==> src/rtl/spi_pkg.sv <==
// Shared types for the SPI master: the FSM state encoding and the latched SPI mode.
package spi_pkg;

   typedef enum logic [2:0] {
      IDLE  = 3'd0,
      SETUP = 3'd1,
      SHIFT = 3'd2,
      HOLD  = 3'd3,
      DONE  = 3'd4
   } spi_state_t;

   typedef struct packed {
      logic cpol;
      logic cpha;
   } spi_mode_t;

endpackage

==> src/rtl/spi_master_core_clk_gen.sv <==
// SCLK generator: D-cycle window counter, leading/trailing edge strobes and the SCLK level.
module spi_clk_gen #(
   parameter int DIV_W = 8
) (
   input  logic             clk_i,
   input  logic             rst_ni,
   input  logic             run_i,
   input  logic             shift_i,
   input  logic [DIV_W-1:0] div_i,
   input  logic             cpol_i,
   output logic             tick_o,
   output logic             lead_edge_o,
   output logic             trail_edge_o,
   output logic             sclk_o
);

   logic [DIV_W-1:0] cnt_q, cnt_d;
   logic             phase_q, phase_d;
   logic             sclk_q, sclk_d;
   logic             tick_s;

   assign tick_s       = run_i && (cnt_q == div_i);
   assign tick_o       = tick_s;
   assign lead_edge_o  = shift_i && tick_s && !phase_q;
   assign trail_edge_o = shift_i && tick_s && phase_q;
   assign sclk_o       = sclk_q;

   // Window counter wraps every D cycles; SCLK only toggles at window ends while shifting.
   always_comb begin
      cnt_d   = cnt_q;
      phase_d = phase_q;
      sclk_d  = sclk_q;
      if (!run_i || tick_s) begin
         cnt_d = '0;
      end else begin
         cnt_d = cnt_q + DIV_W'(1);
      end
      if (!shift_i) begin
         phase_d = 1'b0;
         sclk_d  = cpol_i;
      end else if (tick_s) begin
         phase_d = ~phase_q;
         sclk_d  = ~sclk_q;
      end else begin
         phase_d = phase_q;
         sclk_d  = sclk_q;
      end
   end

   // State registers.
   always_ff @(posedge clk_i or negedge rst_ni) begin
      if (!rst_ni) begin
         cnt_q   <= '0;
         phase_q <= 1'b0;
         sclk_q  <= 1'b0;
      end else begin
         cnt_q   <= cnt_d;
         phase_q <= phase_d;
         sclk_q  <= sclk_d;
      end
   end

endmodule

==> src/rtl/spi_master_core.sv <==
// Parametrised SPI master with TX holding register and acknowledged RX register.
// Optional feature: define SPI_LSB_FIRST_EN to add the lsb_first port.
module spi_master_core
   import spi_pkg::*;
#(
   parameter int DATA_W = 8,
   parameter int NUM_SS = 4,
   parameter int DIV_W  = 8,
   localparam int SS_W  = (NUM_SS > 1) ? $clog2(NUM_SS) : 1
) (
   input  logic              mclk,
   input  logic              rst,
   input  logic [DATA_W-1:0] din,
   input  logic              ld,
   input  logic              start,
   input  logic [SS_W-1:0]   ss_sel,
   input  logic              cpol,
   input  logic              cpha,
   input  logic [DIV_W-1:0]  clk_div,
   input  logic              rd,
   input  logic              miso,
`ifdef SPI_LSB_FIRST_EN
   input  logic              lsb_first,
`endif
   output logic              sclk,
   output logic              mosi,
   output logic [NUM_SS-1:0] ss_n,
   output logic              busy,
   output logic              done,
   output logic [DATA_W-1:0] dout,
   output logic              rx_valid,
   output logic              overrun
);

   localparam int CNT_W = $clog2(DATA_W);

   spi_state_t        state_q;
   spi_mode_t         mode_q;
   logic [DIV_W-1:0]  div_q;
   logic              lsb_q;
   logic [DATA_W-1:0] hold_q, sh_q, rx_q, dout_q;
   logic [CNT_W-1:0]  bit_q;
   logic [NUM_SS-1:0] ss_n_q;
   logic              mosi_q, busy_q, done_q, rx_valid_q, overrun_q;

   logic              tick_s, lead_s, trail_s, sclk_s;
   logic              run_s, shift_s, cpol_s, start_ok_s, sample_s, drive_s, lsb_in_s;
   logic [DATA_W-1:0] tx_word_s;

   function automatic logic out_bit(input logic [DATA_W-1:0] v, input logic lsb);
      return lsb ? v[0] : v[DATA_W-1];
   endfunction

   function automatic logic [DATA_W-1:0] shift_in(input logic [DATA_W-1:0] v, input logic lsb,
                                                   input logic b);
      return lsb ? {b, v[DATA_W-1:1]} : {v[DATA_W-2:0], b};
   endfunction

`ifdef SPI_LSB_FIRST_EN
   assign lsb_in_s = lsb_first;
`else
   assign lsb_in_s = 1'b0;
`endif

   assign run_s      = (state_q == SETUP) || (state_q == SHIFT) || (state_q == HOLD);
   assign shift_s    = (state_q == SHIFT);
   assign cpol_s     = (state_q == IDLE) ? cpol : mode_q.cpol;
   assign start_ok_s = (state_q == IDLE) && start && (int'(ss_sel) < NUM_SS);
   // A same-cycle ld bypasses the holding register so the fresh word goes out.
   assign tx_word_s  = ld ? din : hold_q;
   assign sample_s   = mode_q.cpha ? trail_s : lead_s;
   assign drive_s    = mode_q.cpha ? lead_s : trail_s;

   spi_clk_gen #(.DIV_W(DIV_W)) u_clk_gen (
      .clk_i        (mclk),
      .rst_ni       (rst),
      .run_i        (run_s),
      .shift_i      (shift_s),
      .div_i        (div_q),
      .cpol_i       (cpol_s),
      .tick_o       (tick_s),
      .lead_edge_o  (lead_s),
      .trail_edge_o (trail_s),
      .sclk_o       (sclk_s)
   );

   // Transfer FSM with registered pin and host-side outputs.
   always_ff @(posedge mclk or negedge rst) begin
      if (!rst) begin
         state_q    <= IDLE;
         mode_q     <= '0;
         div_q      <= '0;
         lsb_q      <= 1'b0;
         hold_q     <= '0;
         sh_q       <= '0;
         rx_q       <= '0;
         dout_q     <= '0;
         bit_q      <= '0;
         ss_n_q     <= '1;
         mosi_q     <= 1'b0;
         busy_q     <= 1'b0;
         done_q     <= 1'b0;
         rx_valid_q <= 1'b0;
         overrun_q  <= 1'b0;
      end else begin
         done_q <= 1'b0;
         if (ld) begin
            hold_q <= din;
         end
         if (rd && rx_valid_q) begin
            rx_valid_q <= 1'b0;
            overrun_q  <= 1'b0;
         end
         case (state_q)
            IDLE: begin
               if (start_ok_s) begin
                  state_q     <= SETUP;
                  mode_q.cpol <= cpol;
                  mode_q.cpha <= cpha;
                  div_q       <= clk_div;
                  lsb_q       <= lsb_in_s;
                  sh_q        <= tx_word_s;
                  bit_q       <= '0;
                  busy_q      <= 1'b1;
                  ss_n_q      <= ~(NUM_SS'(1) << ss_sel);
                  if (!cpha) begin
                     mosi_q <= out_bit(tx_word_s, lsb_in_s);
                  end
               end
            end
            SETUP: begin
               if (tick_s) begin
                  state_q <= SHIFT;
               end
            end
            SHIFT: begin
               if (sample_s) begin
                  rx_q <= shift_in(rx_q, lsb_q, miso);
               end
               // CPHA=1 presents the current bit; CPHA=0 already showed it and advances.
               if (drive_s) begin
                  sh_q   <= shift_in(sh_q, lsb_q, 1'b0);
                  mosi_q <= mode_q.cpha ? out_bit(sh_q, lsb_q)
                                        : out_bit(shift_in(sh_q, lsb_q, 1'b0), lsb_q);
               end
               if (trail_s) begin
                  if (bit_q == CNT_W'(DATA_W - 1)) begin
                     state_q <= HOLD;
                  end else begin
                     bit_q <= bit_q + CNT_W'(1);
                  end
               end
            end
            HOLD: begin
               if (tick_s) begin
                  state_q    <= DONE;
                  done_q     <= 1'b1;
                  dout_q     <= rx_q;
                  rx_valid_q <= 1'b1;
                  ss_n_q     <= '1;
                  if (rx_valid_q && !rd) begin
                     overrun_q <= 1'b1;
                  end
               end
            end
            DONE: begin
               state_q <= IDLE;
               busy_q  <= 1'b0;
            end
            default: begin
               state_q <= IDLE;
               busy_q  <= 1'b0;
               ss_n_q  <= '1;
            end
         endcase
      end
   end

   assign sclk     = sclk_s;
   assign mosi     = mosi_q;
   assign ss_n     = ss_n_q;
   assign busy     = busy_q;
   assign done     = done_q;
   assign dout     = dout_q;
   assign rx_valid = rx_valid_q;
   assign overrun  = overrun_q;

endmodule
==> config.mk <==
export PLATFORM = ihp-sg13g2
export DESIGN_NAME = spi_master_core
export DESIGN_NICKNAME = d
export VERILOG_FILES = /design/src/rtl/spi_pkg.sv /design/src/rtl/spi_master_core_clk_gen.sv /design/src/rtl/spi_master_core.sv
export SDC_FILE = /design/constraint.sdc
export NUM_CORES = 1
export LEC_CHECK = 0
export BUFFER_PORTS_ARGS = -buffer_cell sg13g2_buf_4
export CORE_UTILIZATION = 41
export CTS_CLUSTER_DIAMETER = 120
export CTS_CLUSTER_SIZE = 4
export DETAILED_ROUTE_END_ITERATION = 10
export SYNTH_ARGS = -nofsm -noshare
export SYNTH_HDL_FRONTEND = slang
export SYNTH_SLANG_ARGS = --single-unit
==> constraint.sdc <==
create_clock -name mclk -period 1.2 [get_ports mclk]
set_input_delay 0.3 -clock mclk [delete_from_list [all_inputs] [get_ports mclk]]
set_output_delay 0.3 -clock mclk [all_outputs]
set_load 0.005 [all_outputs]
Word-level counts from Yosys, hierarchy flattened
Cells that the tools add are included.
{"block": "totals", "ramBits": 0, "inputBits": 26, "latch_bits": 0, "output_inout_bits": 18, "n_memories": 0, "elab_cells": 108, "romBits": 0, "regBits": 67}
{"block": "op_classes", "reduce_logical": 26, "eq_ne": 15, "div_mod_pow": 0, "bitwise": 5, "shift": 1, "mul": 0, "n_mux": 41, "order_cmp": 0, "addsub": 2}
{"cell": "two-way mux 8 bit", "n": 4}
{"cell": "two-way mux 3 bit", "n": 8}
{"cell": "two-way mux 1 bit", "n": 21}
{"cell": "one-hot mux 8 bit (2 select lines)", "n": 1}
{"cell": "inequality test 2 bit, second input constant", "n": 7}
{"cell": "one-hot mux 3 bit (4 select lines)", "n": 1}
{"cell": "one-hot mux 4 bit (3 select lines)", "n": 1}
{"cell": "adder 8 x 1 -> 8 bit, second input constant", "n": 1}
{"cell": "== test 8 bit", "n": 1}
{"cell": "two-way mux 4 bit", "n": 2}
{"cell": "AND reduction 2 bit", "n": 4}
{"cell": "AND reduction 4 bit", "n": 2}
{"cell": "logical AND 1 bit", "n": 7}
{"cell": "== test 3 x 2 -> 1 bit, second input constant", "n": 2}
{"cell": "== test 3 bit, second input constant", "n": 2}
{"cell": "one-hot mux 3 bit (2 select lines)", "n": 1}
{"cell": "AND reduction 3 bit", "n": 2}
{"cell": "OR reduction 3 bit", "n": 2}
{"cell": "AND reduction 5 bit", "n": 1}
{"cell": "inequality test 2 x 1 -> 1 bit, second input constant", "n": 2}
{"cell": "inverter 1 bit", "n": 4}
{"cell": "inverter 4 bit", "n": 1}
{"cell": "one-hot mux 1 bit (2 select lines)", "n": 2}
{"cell": "left shift 1 x 2 -> 4 bit, first input constant", "n": 1}
{"cell": "other kinds (6)", "n": 10}

Longest topological paths before layout
Gate-level depths: netlist of the first run.
{"block": "depth", "depth_word": 9, "ltp_mapped": 7, "ltp_nobuf": 5}

Hierarchy
A second synthesis of the first run with hierarchy kept.
{"block": "unflattened", "cells_unflattened": 233, "area_unflattened_um2": 5454.0}
{"mod": "spi_master_core", "seq_area_each_um2": 2792.4, "cells_each": 175, "n_inst": 1, "area_per_inst_um2": 4432.5}
{"mod": "spi_clk_gen", "seq_area_each_um2": 489.9, "cells_each": 58, "n_inst": 1, "area_per_inst_um2": 1021.5}

Least setup slack after synthesis of the first run
No wires, ideal clock.
{"block": "synth_path", "path_kind": "register to register", "startpoint": "register u_clk_gen.cnt_q[0]", "endpoint": "register rx_q[0]", "arrival_ps": 1142, "stages_incl_launch_ff": 5, "n_path_buf": 0, "required_ps": 1078, "setup_time_ps": 122, "slack_ps": -64, "period_less_slack_ps": 1264, "path_cell_list": "dfrbpq_1 -> xnor2_1 -> nand4_1 -> nor4_2 -> mux2_1"}
{"block": "synth_via", "elab_chain_len": 6, "elab_cells_between_ends": 7, "classes_between": "eq/ne (1); mux (1); reduce/logical (5)"}
{"element": "start: declaration", "line": "spi_master_core_clk_gen.sv:17", "text": "logic [DIV_W-1:0] cnt_q, cnt_d;"}
{"element": "start signal: assignment", "line": "spi_master_core_clk_gen.sv:57", "text": "cnt_q <= cnt_d;"}
{"element": "== test 8 bit (*)", "line": "spi_master_core_clk_gen.sv:22", "text": "assign tick_s = run_i && (cnt_q == div_i);"}
{"element": "logical AND 1 bit (*)", "line": "spi_master_core_clk_gen.sv:22"}
{"element": "logical AND 1 bit (*)", "line": "spi_master_core_clk_gen.sv:24, spi_master_core_clk_gen.sv:25"}
{"element": "logical AND 1 bit, on equally long branches", "line": "spi_master_core_clk_gen.sv:24, spi_master_core_clk_gen.sv:25"}
{"element": "two-way mux 1 bit (*)", "line": "spi_master_core.sv:71", "text": "assign sample_s = mode_q.cpha ? trail_s : lead_s;"}
{"element": "AND reduction 2 bit (no source line) (*)"}
{"element": "end signal: assignment", "line": "spi_master_core.sv:138", "text": "rx_q <= shift_in(rx_q, lsb_q, miso);"}
{"element": "end: declaration", "line": "spi_master_core.sv:41", "text": "logic [DATA_W-1:0] hold_q, sh_q, rx_q, dout_q;"}
Mark *: on every way between the ends. The rest lies on a longest branch, timed or not.
A chain may end at the register's enable or synchronous reset.

Final worst setup path of the first run
{"block": "layout_path", "startpoint": "register u_clk_gen.cnt_q[5]", "endpoint": "register rx_q[1]"}
Same word-level chain as after synthesis.

==> results.rst, run 1 <==
.. list-table::
   :header-rows: 1

   * - Metric
     - Value
   * - Result of the run
     - finished with violations
   * - Violations in the final reports
     - fanout limit
   * - DIE AREA
     - 0.0225 mm^2
   * - Power per standard cell area
     - 1060 mW/mm^2
   * - Average detailed-routed wire length per instance
     - 24.6 um
   * - Capturing element of the worst setup path
     - rx_q[1]
   * - Worst r2r dst
     - rx_q[1]
   * - Share of cell area taken by muxes after synthesis
     - 0.171
   * - Placed cell count
     - 313
   * - Layout filler cell count
     - 698
   * - Simple logic cell fraction of the synthesized area
     - 0.114
   * - Maximum VDD drop
     - 11.7 mV
   * - Crit share post-route
     - 1.00
   * - Count of mapped cells out of synthesis
     - 239
   * - Residual DRC count
     - 0
   * - Startpoint Class
     - flop
   * - Maximum clock insertion buffer count
     - 2
   * - Effective utilization at floorplan
     - 0.418
   * - Worst hold path class
     - primary input to flop
   * - CORE AREA
     - 0.0130 mm^2
   * - Launching instance or port of the critical path
     - u_clk_gen.cnt_q[5]
   * - Congestion Overflow GR
     - 0
   * - Synthesis Warnings
     - 1
   * - Number of cell rows
     - 30
   * - Largest family of logic cells by synthesized area
     - multiplexers
   * - Post-detailed-route count of antenna-violating nets
     - 0
   * - Number of storage elements in the synthesis netlist
     - 67
   * - Port bufs
     - 43
   * - Number of sinks on the clock net
     - 67
   * - Sequential element share of the synthesized area
     - 0.606
   * - Clock Skew
     - 0.00543 ns
   * - Pins over their fanout limit
     - 1
   * - Syn Nets
     - 265
   * - Area of placed instances
     - 0.00630 mm^2
   * - Share of layout cells above drive strength 1
     - 0.256
   * - GRT Overall Usage
     - 0.0559
   * - Area Growth Syn to Fin
     - 27.6%
   * - Critical path type
     - flop to flop
   * - Insertion delay to the later sink of the worst-skew pair
     - 0.34 ns
   * - Leakage power of the design
     - 428 nW
   * - Critical path data arrival time
     - 1.42 ns
   * - Taps Inserted
     - 0
   * - Post-synthesis average cell area
     - 22.7 um^2
   * - Required time reported for the critical path endpoint
     - 1.42 ns
   * - Fraction of the mapped netlist area in compound gates
     - 0.0395
   * - Clk slew on worst S/H paths
     - 0.03 ns
   * - Total of max-cap violations
     - 0
   * - DRC marker count from the first detailed-route iteration
     - 96
   * - Final min period
     - 1.20 ns
   * - Pin count of the biggest net entering global routing
     - 17
   * - First-pass detailed-route iteration total
     - 4
   * - Most common cell after layout, fill and taps aside
     - dfrbpq_1
   * - Headroom to the max-slew limit
     - 0.890
   * - Vias per cell
     - 5.78
   * - Final hold vios
     - 0
   * - Root buffer cell
     - buf_4
   * - Post-detailed-placement half-perimeter wirelength
     - 6500 um
   * - Total power
     - 0.00732 W
   * - Slew at the pin with the worst max-slew slack
     - 0.276 ns
   * - Max-slew violation count
     - 0
   * - Max Clk Rate
     - 834 MHz
   * - Antenna Cells
     - 0
   * - TritonCTS clock tree
     - done
   * - Initial antenna violation count
     - 0
   * - Number of buffers created by CTS
     - 17
   * - Vias in the first global route
     - 2181
   * - Distinct cell type count of the synthesized netlist
     - 26
   * - Total number of nets in the final design
     - 365
   * - I/O pin cnt
     - 44
   * - Worst R2R Path Depth
     - 6
   * - First-pass GRT wire length
     - 13600 um
   * - Fin util
     - 0.534
   * - Worst hold start
     - rd
   * - Layout Cell Area excl Fill
     - 0.00692 mm^2
   * - Largest fanout on the critical path
     - 8
   * - Register-to-Register Setup Slack
     - 0.0005 ns
   * - RSZ-0062 raised after global routing
     - yes
   * - Die Span X
     - 150 um
   * - Most frequent cells in the layout
     - dfrbpq_1 (59), mux2_1 (51), buf_4 (47)
   * - CP Capture Type
     - flop
   * - Die height
     - 150 um
   * - Total number of vias
     - 2036
   * - Level count of the clock H-tree
     - 4
   * - Final count of negative-setup-slack endpoints
     - 0
   * - Cell area after synthesis
     - 0.00542 mm^2
   * - Final Wtd Congestion
     - 0.467
   * - Xor and xnor area share after synthesis
     - 0.0482
   * - Post-Route WL
     - 8660 um
   * - Worst R2R Start
     - u_clk_gen.cnt_q[5]
   * - Final hold slack
     - 0.110 ns
   * - Non-filler instance count after layout
     - 352
## worst min path at each step
stage                     slack [ns]      end  cells after the start
after global placement          0.28  overrun                      2
final                           0.11  overrun                      2
after global routing            0.08  overrun                      2
after detailed placement        0.29  ss_n[0]                      2
after CTS                       0.10  overrun                      2
after floorplan                 0.27  overrun                      2
## sequential cells by signal (all words and copies together), names as in the netlist
signal and flops:
u_clk_gen.cnt_q 8, rx_valid 1, overrun 1, hold_q 8
state_q 3, dout 8, u_clk_gen.phase_q 1, mosi 1
busy 1, rx_q 8, ss_n 4, mode_q 2
bit_q 3, div_q 8, done 1, sh_q 8
u_clk_gen.sclk_o 1
## cell families after synthesis
kind of cell           Yosys count
AND/OR/NAND/NOR                 65
buffers and inverters           16
AO/OA/AOI/OAI                   22
flip-flops                      67
XOR/XNOR                        18
multiplexers                    51
## critical path, cell delays in order (launching register included)
cell,delay (ns)
dfrbpq_2,0.19
xnor2_1,0.13
nand4_1,0.19
buf_2,0.13
nor4_2,0.15
buf_8,0.13
mux2_1,0.16
## synthesized netlist by cell type
cell type | count | area share
nand4_1 | 5 | 0.010
nor2_1 | 13 | 0.017
inv_1 | 7 | 0.0070
and4_1 | 6 | 0.016
or2_1 | 1 | 0.0017
buf_2 | 4 | 0.0067
and2_1 | 8 | 0.013
nor4_1 | 1 | 0.0020
mux2_1 | 51 | 0.17
a221oi_1 | 1 | 0.0027
xor2_1 | 6 | 0.016
nand3_1 | 6 | 0.010
nor2b_1 | 3 | 0.0050
a21oi_1 | 7 | 0.012
buf_4 | 1 | 0.0027
o21ai_1 | 12 | 0.020
xnor2_1 | 12 | 0.032
nor3_1 | 1 | 0.0017
a21oi_2 | 1 | 0.0027
nor4_2 | 1 | 0.0040
nand2_1 | 12 | 0.016
nand2b_1 | 3 | 0.0050
a21o_1 | 1 | 0.0023
buf_1 | 4 | 0.0054
nand3b_1 | 5 | 0.012
dfrbpq_1 | 67 | 0.61
## where the power goes
group	total [W]	switching [W]	internal, W
clock network	0.00170	0.000644	0.00106
logic	0.00147	0.000640	0.000830
registers	0.00415	0.000242	0.00391
total	0.00732	0.00153	0.00580
## per-layer routing
layer   vias to the layer above  GRT usage  wire length (um)
Metal2                      903      0.132              4340
Metal1                     1110          -                 -
Metal4                        0          0               125
Metal3                       23     0.0957              4190
Metal5                        -          0                 0
## metrics by stage
stage | setup WS (ns) | setup TNS [ns]
2_1_floorplan | -0.0214 | -0.172
3_3_place_gp | -0.0580 | -0.755
3_5_place_dp | -0.0697 | -0.598
4_1_cts | 0.00959 | 0
5_1_grt | -0.0844 | -1.02
6_report | 0.000517 | 0
## cell type report
| class | instances | area (um^2) | area share |
|---|---|---|---|
| Clock buffer | 19 | 406 | 0.0588 |
| Clock inverter | 13 | 70.8 | 0.0102 |
| Inverter | 7 | 38.1 | 0.00551 |
| Multi-Input combinational cell | 156 | 2040 | 0.295 |
| Sequential cell | 67 | 3300 | 0.477 |
| Timing Repair Buffer | 90 | 1060 | 0.154 |
## timing repair
item / 4_1_cts / 5_1_grt
cloned: 0 / 0
setup endpoints to repair: 25 / 41
setup buffers: 4 / 3
gates resized for setup: 0 / 18
pin swaps: 2 / 9
hold buffers: 0 / 0
Note: power is estimated with default switching activity, not from simulation.
==> run 2, diff against run 1 <==
--- a/config.mk
+++ b/config.mk
@@ -5,6 +5,7 @@
 export SDC_FILE = /design/constraint.sdc
 export NUM_CORES = 1
 export LEC_CHECK = 0
+export ABC_AREA = 1
 export BUFFER_PORTS_ARGS = -buffer_cell sg13g2_buf_4
 export CORE_UTILIZATION = 41
 export CTS_CLUSTER_DIAMETER = 120
==> run 2 against run 1 <==
  * The run ends with fanout limit, setup timing unresolved
  * Synthesized cell count increased by 40%
  * Power increased by 12%
  * Via count increased by 26%
  * Register-to-register slack got worse by 0.12 ns
  * Sequential cell count unchanged
  * Clock power about the same
  * Synthesized area increased by 4.2%
  * Clock skew increased by 0.0034 ns
  * Critical path type unchanged
  * Sequential power about the same
  * Worst hold slack improved by 0.012 ns
==> results.rst, run 2 <==
.. list-table::
   :header-rows: 1

   * - Metric
     - Value
   * - Result of the run
     - finished with violations
   * - Violations in the final reports
     - fanout limit, setup timing
   * - Root buffer cell
     - buf_4
   * - Share of layout cells above drive strength 1
     - 0.263 (+0.00780)
   * - First-pass detailed-route iteration total
     - 4 (unchanged)
   * - Vias per cell
     - 5.34 (-7.6%)
   * - Area of placed instances
     - 0.00682 mm^2 (+8.2%)
   * - Critical path data arrival time
     - 1.52 ns (+0.10 ns)
   * - Die height
     - 152 um (+1.6%)
   * - Layout Cell Area excl Fill
     - 0.00754 mm^2 (+8.9%)
   * - Number of cell rows
     - 30 (unchanged)
   * - Final min period
     - 1.32 ns (+0.117 ns)
   * - Post-synthesis average cell area
     - 16.9 um^2 (-26%)
   * - Sequential element share of the synthesized area
     - 0.581 (-0.0245)
   * - Average detailed-routed wire length per instance
     - 20.6 um (-16%)
   * - Post-detailed-placement half-perimeter wirelength
     - 7550 um (+16%)
   * - Congestion Overflow GR
     - 0 (unchanged)
   * - Required time reported for the critical path endpoint
     - 1.40 ns (-0.02 ns)
   * - Max-slew violation count
     - 0 (unchanged)
   * - Crit share post-route
     - 1.10 (+0.0973)
   * - I/O pin cnt
     - 44 (unchanged)
   * - Maximum clock insertion buffer count
     - 2 (unchanged)
   * - DIE AREA
     - 0.0232 mm^2 (+3.2%)
   * - CORE AREA
     - 0.0132 mm^2 (+2.1%)
   * - Number of sinks on the clock net
     - 67 (unchanged)
   * - Dominant cell type by area after synthesis
     - dfrbpq_1
   * - Leakage power of the design
     - 400 nW (-6.4%)
   * - Final hold vios
     - 0 (unchanged)
   * - Worst hold path class
     - primary input to flop
   * - Critical path type
     - flop to flop
   * - Register-to-Register Setup Slack
     - -0.12 ns (-0.12 ns)
   * - Taps Inserted
     - 0 (unchanged)
   * - Synth Flop Type
     - dfrbpq_1
   * - First-pass GRT wire length
     - 16300 um (+20%)
   * - Final Wtd Congestion
     - 0.492 (+5.3%)
   * - Cell with the most instances after synthesis
     - dfrbpq_1
   * - Pin count of the biggest net entering global routing
     - 17 (unchanged)
   * - Most frequent cells in the layout
     - buf_1 (60), dfrbpq_1 (59), inv_1 (51)
   * - TritonCTS clock tree
     - done
   * - Setup slack of the critical path after layout
     - -0.116 ns (-0.117 ns)
   * - Layout filler cell count
     - 743 (+6.4%)
   * - DRC marker count from the first detailed-route iteration
     - 167 (+74%)
   * - Number of storage elements in the synthesis netlist
     - 67 (unchanged)
   * - Post-Route WL
     - 9930 um (+15%)
   * - Antenna Cells
     - 0 (unchanged)
   * - Vias in the first global route
     - 2751 (+26%)
   * - Cell area after synthesis
     - 0.00565 mm^2 (+4.2%)
   * - Final count of negative-setup-slack endpoints
     - 22 (+22)
   * - Area Growth Syn to Fin
     - 33.4%
   * - Syn Nets
     - 361 (+36%)
   * - Die Span X
     - 152 um (+1.6%)
   * - Clock Skew
     - 0.00880 ns (+0.00336 ns)
   * - Total power
     - 0.00820 W (+12%)
   * - Startpoint Class
     - flop
   * - Maximum VDD drop
     - 16.8 mV (+44%)
   * - Port bufs
     - 43 (unchanged)
   * - Max Clk Rate
     - 760 MHz (-8.9%)
   * - Largest fanout on the critical path
     - 8 (unchanged)
   * - CP Capture Type
     - flop
   * - Distinct cell type count of the synthesized netlist
     - 28 (+7.7%)
   * - Share of the synthesized area in the top cell type
     - 0.581 (-0.0245)
   * - Most numerous cell types in the synthesized netlist
     - dfrbpq_1 (67), nand2_1 (57), inv_1 (42), o21ai_1 (37), nor2_1 (25)
   * - Pins over their fanout limit
     - 1 (unchanged)
   * - Residual DRC count
     - 0 (unchanged)
   * - Largest cells by area after synthesis
     - dfrbpq_1 (58%), nand2_1 (7.3%), o21ai_1 (5.9%)
   * - Level count of the clock H-tree
     - 4 (unchanged)
   * - Insertion delay to the later sink of the worst-skew pair
     - 0.34 ns (about the same)
   * - Total of max-cap violations
     - 0 (unchanged)
   * - Total of hold buffers inserted after clock tree synthesis
     - 0 (unchanged)
   * - Most common cell after layout, fill and taps aside
     - buf_1
   * - Total number of nets in the final design
     - 497 (+36%)
   * - RSZ-0062 raised after global routing
     - yes
   * - Clk slew on worst S/H paths
     - 0.03 ns (about the same)
   * - Initial antenna violation count
     - 0 (unchanged)
   * - Power per standard cell area
     - 1090 mW/mm^2 (+2.8%)
   * - Headroom to the max-slew limit
     - 0.909 (+0.0194)
   * - Effective utilization at floorplan
     - 0.427 (+0.00868)
   * - Total number of vias
     - 2575 (+26%)
   * - GRT Overall Usage
     - 0.0617 (+0.00575)
   * - Post-detailed-route count of antenna-violating nets
     - 0 (unchanged)
   * - Synthesis Warnings
     - 1 (unchanged)
   * - Number of buffers created by CTS
     - 17 (unchanged)
   * - Slew at the pin with the worst max-slew slack
     - 0.228 ns (-0.0487 ns)
   * - Count of mapped cells out of synthesis
     - 335 (+40%)
## run 2: layout make-up
type	count	area, um^2	area share
Clock buffer	17	392	0.0520
Inverter	42	236	0.0313
Multi-Input combinational cell	217	2150	0.285
Sequential cell	67	3300	0.438
Clock inverter	13	70.8	0.00939
Timing Repair Buffer	126	1390	0.185
## run 2: layer usage
layer,vias to the layer above,wire (um),GRT usage
Metal4,0,42,0
Metal2,1131,5470,0.154
Metal1,1430,-,-
Metal3,14,4420,0.0995
Metal5,-,0,0
## run 2: final timing paths
| kind | start | to | cells after the start |
|---|---|---|---|
| max in group asynchronous | rst | hold_q[3] | 3 |
| max reg2reg | div_q[1] | sh_q[2] | 9 |
| min | rd | overrun | 2 |
| min reg2reg | rx_q[5] | rx_q[6] | 2 |
| max | div_q[1] | sh_q[2] | 9 |
| min in group asynchronous | rst | dout[2] | 1 |
## run 2: metrics by stage
step | setup WS (ns) | TNS [ns] | util | hold WS, ns | cells
after CTS | -0.0681 | -0.816 | 0.556 | 0.106 | 478
after detailed placement | -0.0558 | -0.612 | 0.516 | 0.278 | 444
after global placement | -0.0187 | -0.182 | 0.516 | 0.276 | 444
after floorplan | 0.0280 | 0 | - | 0.265 | 335
after global routing | -0.250 | -5.09 | 0.570 | 0.0866 | 482
final | -0.116 | -1.72 | 0.570 | 0.122 | 482
## run 2: logic make-up after synthesis
family,Yosys count,synth area share
AO/OA/AOI/OAI,53,0.0883
XOR/XNOR,7,0.0180
buffers and inverters,51,0.0565
flip-flops,67,0.581
multiplexers,16,0.0514
AND/OR/NAND/NOR,141,0.205
## run 2: report_power, final
| part | total, W | internal, W | switching (W) |
|---|---|---|---|
| registers | 0.00413 | 0.00390 | 0.000227 |
| clock network | 0.00168 | 0.00104 | 0.000647 |
| logic | 0.00238 | 0.00119 | 0.00120 |
| total | 0.00820 | 0.00613 | 0.00207 |
## run 2: worst max-delay path: stages, from the launching register on
cell	delay (ns)
dfrbpq_2	0.19
xnor2_1	0.11
nand3_1	0.14
nor2_2	0.10
nand3_1	0.15
buf_2	0.12
a21oi_2	0.08
nand2_2	0.09
buf_4	0.11
o21ai_1	0.09
## run 2: timing repair
action                     4_1_cts  5_1_grt
setup buffers                    5        7
resized for setup                7       40
pin swaps                        4       19
setup endpoints to repair       25       41
==> run 3, diff against run 2 <==
--- a/config.mk
+++ b/config.mk
@@ -7,6 +7,7 @@
 export LEC_CHECK = 0
 export ABC_AREA = 1
 export BUFFER_PORTS_ARGS = -buffer_cell sg13g2_buf_4
+export CORE_MARGIN = 20
 export CORE_UTILIZATION = 41
 export CTS_CLUSTER_DIAMETER = 120
 export CTS_CLUSTER_SIZE = 4
==> run 3 against run 2 <==
  * Count of clock-buffer cells in the layout is the same
  * Highest routed layer unchanged
  * Die area increased by 6.7%
  * Register-to-register slack better by 0.06 ns
  * Critical path depth increased by 1
  * Clock skew fell by 0.0054 ns
  * Sequential share of layout area down 0.32 points
  * The run still ends with fanout limit, setup timing unresolved
  * Cell area increased by 0.46%
==> results.rst, run 3 (same netlist as run 2, synthesis figures left out) <==
.. list-table::
   :header-rows: 1

   * - Metric
     - Value
   * - Result of the run
     - finished with violations
   * - Violations in the final reports
     - fanout limit, setup timing
   * - CP Capture Type
     - flop
   * - Non-filler instance count after layout
     - 483 (+0.21%)
   * - Root buffer cell
     - buf_4
   * - Total of hold buffers inserted after clock tree synthesis
     - 0 (unchanged)
   * - Headroom to the max-slew limit
     - 0.909 (about the same)
   * - Maximum VDD drop
     - 14.3 mV (-15%)
   * - Congestion Overflow GR
     - 0 (unchanged)
   * - TritonCTS clock tree
     - done
   * - DIE AREA
     - 0.0248 mm^2 (+6.7%)
   * - DRC marker count from the first detailed-route iteration
     - 107 (-36%)
   * - Insertion delay to the later sink of the worst-skew pair
     - 0.33 ns (about the same)
   * - Startpoint Class
     - flop
   * - Final hold vios
     - 0 (unchanged)
   * - Vias per cell
     - 5.37 (+0.61%)
   * - Slowest cell on the critical path
     - dfrbpq_1
   * - Average detailed-routed wire length per instance
     - 20.6 um (-0.11%)
   * - Port bufs
     - 43 (unchanged)
   * - Final count of negative-setup-slack endpoints
     - 24 (+9.1%)
   * - Register area
     - 0.00329 mm^2 (-0.28%)
   * - Worst R2R Path Depth
     - 10 (+1)
   * - Effective utilization at floorplan
     - 0.425 (-0.00175)
   * - Level count of the clock H-tree
     - 4 (unchanged)
   * - Total number of nets in the final design
     - 498 (+0.20%)
   * - Initial antenna violation count
     - 0 (unchanged)
   * - Clock Skew
     - 0.00343 ns (-0.00537 ns)
   * - Die Span X
     - 157 um (+3.3%)
   * - Largest fanout on the critical path
     - 3 (-5)
   * - Register-to-Register Setup Slack
     - -0.06 ns (+0.06 ns)
   * - Total of max-cap violations
     - 0 (unchanged)
   * - First-pass GRT wire length
     - 16100 um (-1.2%)
   * - Slew at the pin with the worst max-slew slack
     - 0.228 ns (-0.0000598 ns)
   * - Die height
     - 157 um (+3.3%)
   * - Post-detailed-placement half-perimeter wirelength
     - 7530 um (-0.34%)
   * - Number of stages on the worst setup path
     - 10 (+1)
   * - Placed cell count
     - 440 (-0.90%)
   * - Crit share post-route
     - 1.05 (-0.0482)
   * - Worst Hold Depth
     - 2 (unchanged)
   * - Dominant delay contributor by cell family on the critical path
     - simple AND/OR/NAND/NOR gates
   * - First-pass detailed-route iteration total
     - 4 (unchanged)
   * - Final min period
     - 1.26 ns (-0.0579 ns)
   * - RSZ-0062 raised after global routing
     - yes
   * - Pin count of the biggest net entering global routing
     - 17 (unchanged)
   * - I/O pin cnt
     - 44 (unchanged)
   * - Setup slack of the critical path after layout
     - -0.0584 ns (+0.0579 ns)
   * - Layout filler cell count
     - 711 (-4.3%)
   * - Post-Route WL
     - 9940 um (+0.10%)
   * - Total number of vias
     - 2596 (+0.82%)
   * - Critical path type
     - flop to flop
   * - Setup_tns
     - -0.829 ns (+0.890 ns)
   * - Number of sinks on the clock net
     - 67 (unchanged)
   * - Area Growth Syn to Fin
     - 34.0%
   * - Share of layout cells above drive strength 1
     - 0.259 (-0.00469)
   * - Critical path data arrival time
     - 1.47 ns (-0.05 ns)
   * - Number of cell rows
     - 30 (unchanged)
   * - Worst hold path class
     - primary input to flop
   * - Taps Inserted
     - 0 (unchanged)
   * - Leakage power of the design
     - 409 nW (+2.2%)
   * - Power per standard cell area
     - 1090 mW/mm^2 (+0.59%)
   * - Pins over their fanout limit
     - 1 (unchanged)
   * - Antenna Cells
     - 0 (unchanged)
   * - Max Clk Rate
     - 795 MHz (+4.6%)
   * - Max-slew violation count
     - 0 (unchanged)
   * - GRT Overall Usage
     - 0.0578 (-0.00387)
   * - Vias in the first global route
     - 2740 (-0.40%)
   * - Most common cell after layout, fill and taps aside
     - buf_1
   * - Cell repeated most along the worst path
     - nand3_1
   * - Cells traversed along the worst timing path
     - xnor2_1, buf_1, buf_2, nand3_1, nor4_2, nand3_1, nand2_2, buf_2, nand3_1, nand2_1
   * - Residual DRC count
     - 0 (unchanged)
   * - Maximum clock insertion buffer count
     - 2 (unchanged)
   * - Final Wtd Congestion
     - 0.492 (about the same)
   * - CORE AREA
     - 0.0133 mm^2 (+0.41%)
   * - Post-detailed-route count of antenna-violating nets
     - 0 (unchanged)
   * - Most frequent cells in the layout
     - buf_1 (65), dfrbpq_1 (64), inv_1 (53)
   * - Longest individual stage delay on the worst path
     - 0.19 ns (about the same)
   * - Number of buffer and inverter instances along the worst setup path
     - 3 (+1)
   * - Clk slew on worst S/H paths
     - 0.03 ns (about the same)
   * - Combined area of the multi-input logic cells
     - 0.00218 mm^2 (+1.6%)
   * - Number of buffers created by CTS
     - 17 (unchanged)
   * - Required time reported for the critical path endpoint
     - 1.41 ns (about the same)
run 3: cell count changes in the layout (fill, tap and decap cells not counted), sizes merged:
| cell | previous run | this run |
|---|---|---|
| buf | 143 | 144 |
run 3: worst paths after layout:
check,to,startpoint
setup / recovery,ss_n[2],u_clk_gen.cnt_q[1]
hold / removal,rx_valid,rd
setup reg to reg,ss_n[2],u_clk_gen.cnt_q[1]
hold reg to reg,sh_q[6],sh_q[6]
max in group asynchronous,u_clk_gen.cnt_q[6],rst
min in group asynchronous,dout[2],rst
run 3: timing repair:
item,CTS,global route
cloned,0,0
setup buffers,11,7
pin swaps,11,14
resized for setup,18,29
setup endpoints to repair,30,42
run 3: layout make-up:
cell class,count,area share
repair buffers,127,0.186
multi-input cells,217,0.288
clock inverters,13,0.00935
clock buffers,17,0.0518
inverters,42,0.0307
flip-flops and latches,67,0.434
run 3: per-layer routing:
metal   routed length, um  GRT usage  share of wire
Metal2               5490      0.142           0.55
Metal3               4400     0.0946           0.44
Metal4                 47          0         0.0047
Metal5                  0          0              0
run 3: stage by stage:
step / instance area, um^2 / hold WS, ns / util / total power, W / setup WS [ns]
4_1_cts: 7390 / 0.111 / 0.556 / 0.00813 / -0.0603
5_1_grt: 7570 / 0.0963 / 0.570 / 0.00874 / -0.247
3_5_place_dp: 6780 / 0.278 / 0.511 / 0.00625 / -0.0770
2_1_floorplan: 5650 / 0.265 / - / 0.00537 / 0.0280
3_3_place_gp: 6780 / 0.275 / 0.511 / 0.00619 / -0.0121
6_report: 7570 / 0.128 / 0.570 / 0.00829 / -0.0584
run 3: power breakdown:
group | total, W | internal, W | switching, W
sequential | 0.00412 | 0.00389 | 0.000227
clock | 0.00168 | 0.00104 | 0.000647
combinational | 0.00248 | 0.00125 | 0.00123
total | 0.00829 | 0.00618 | 0.00211
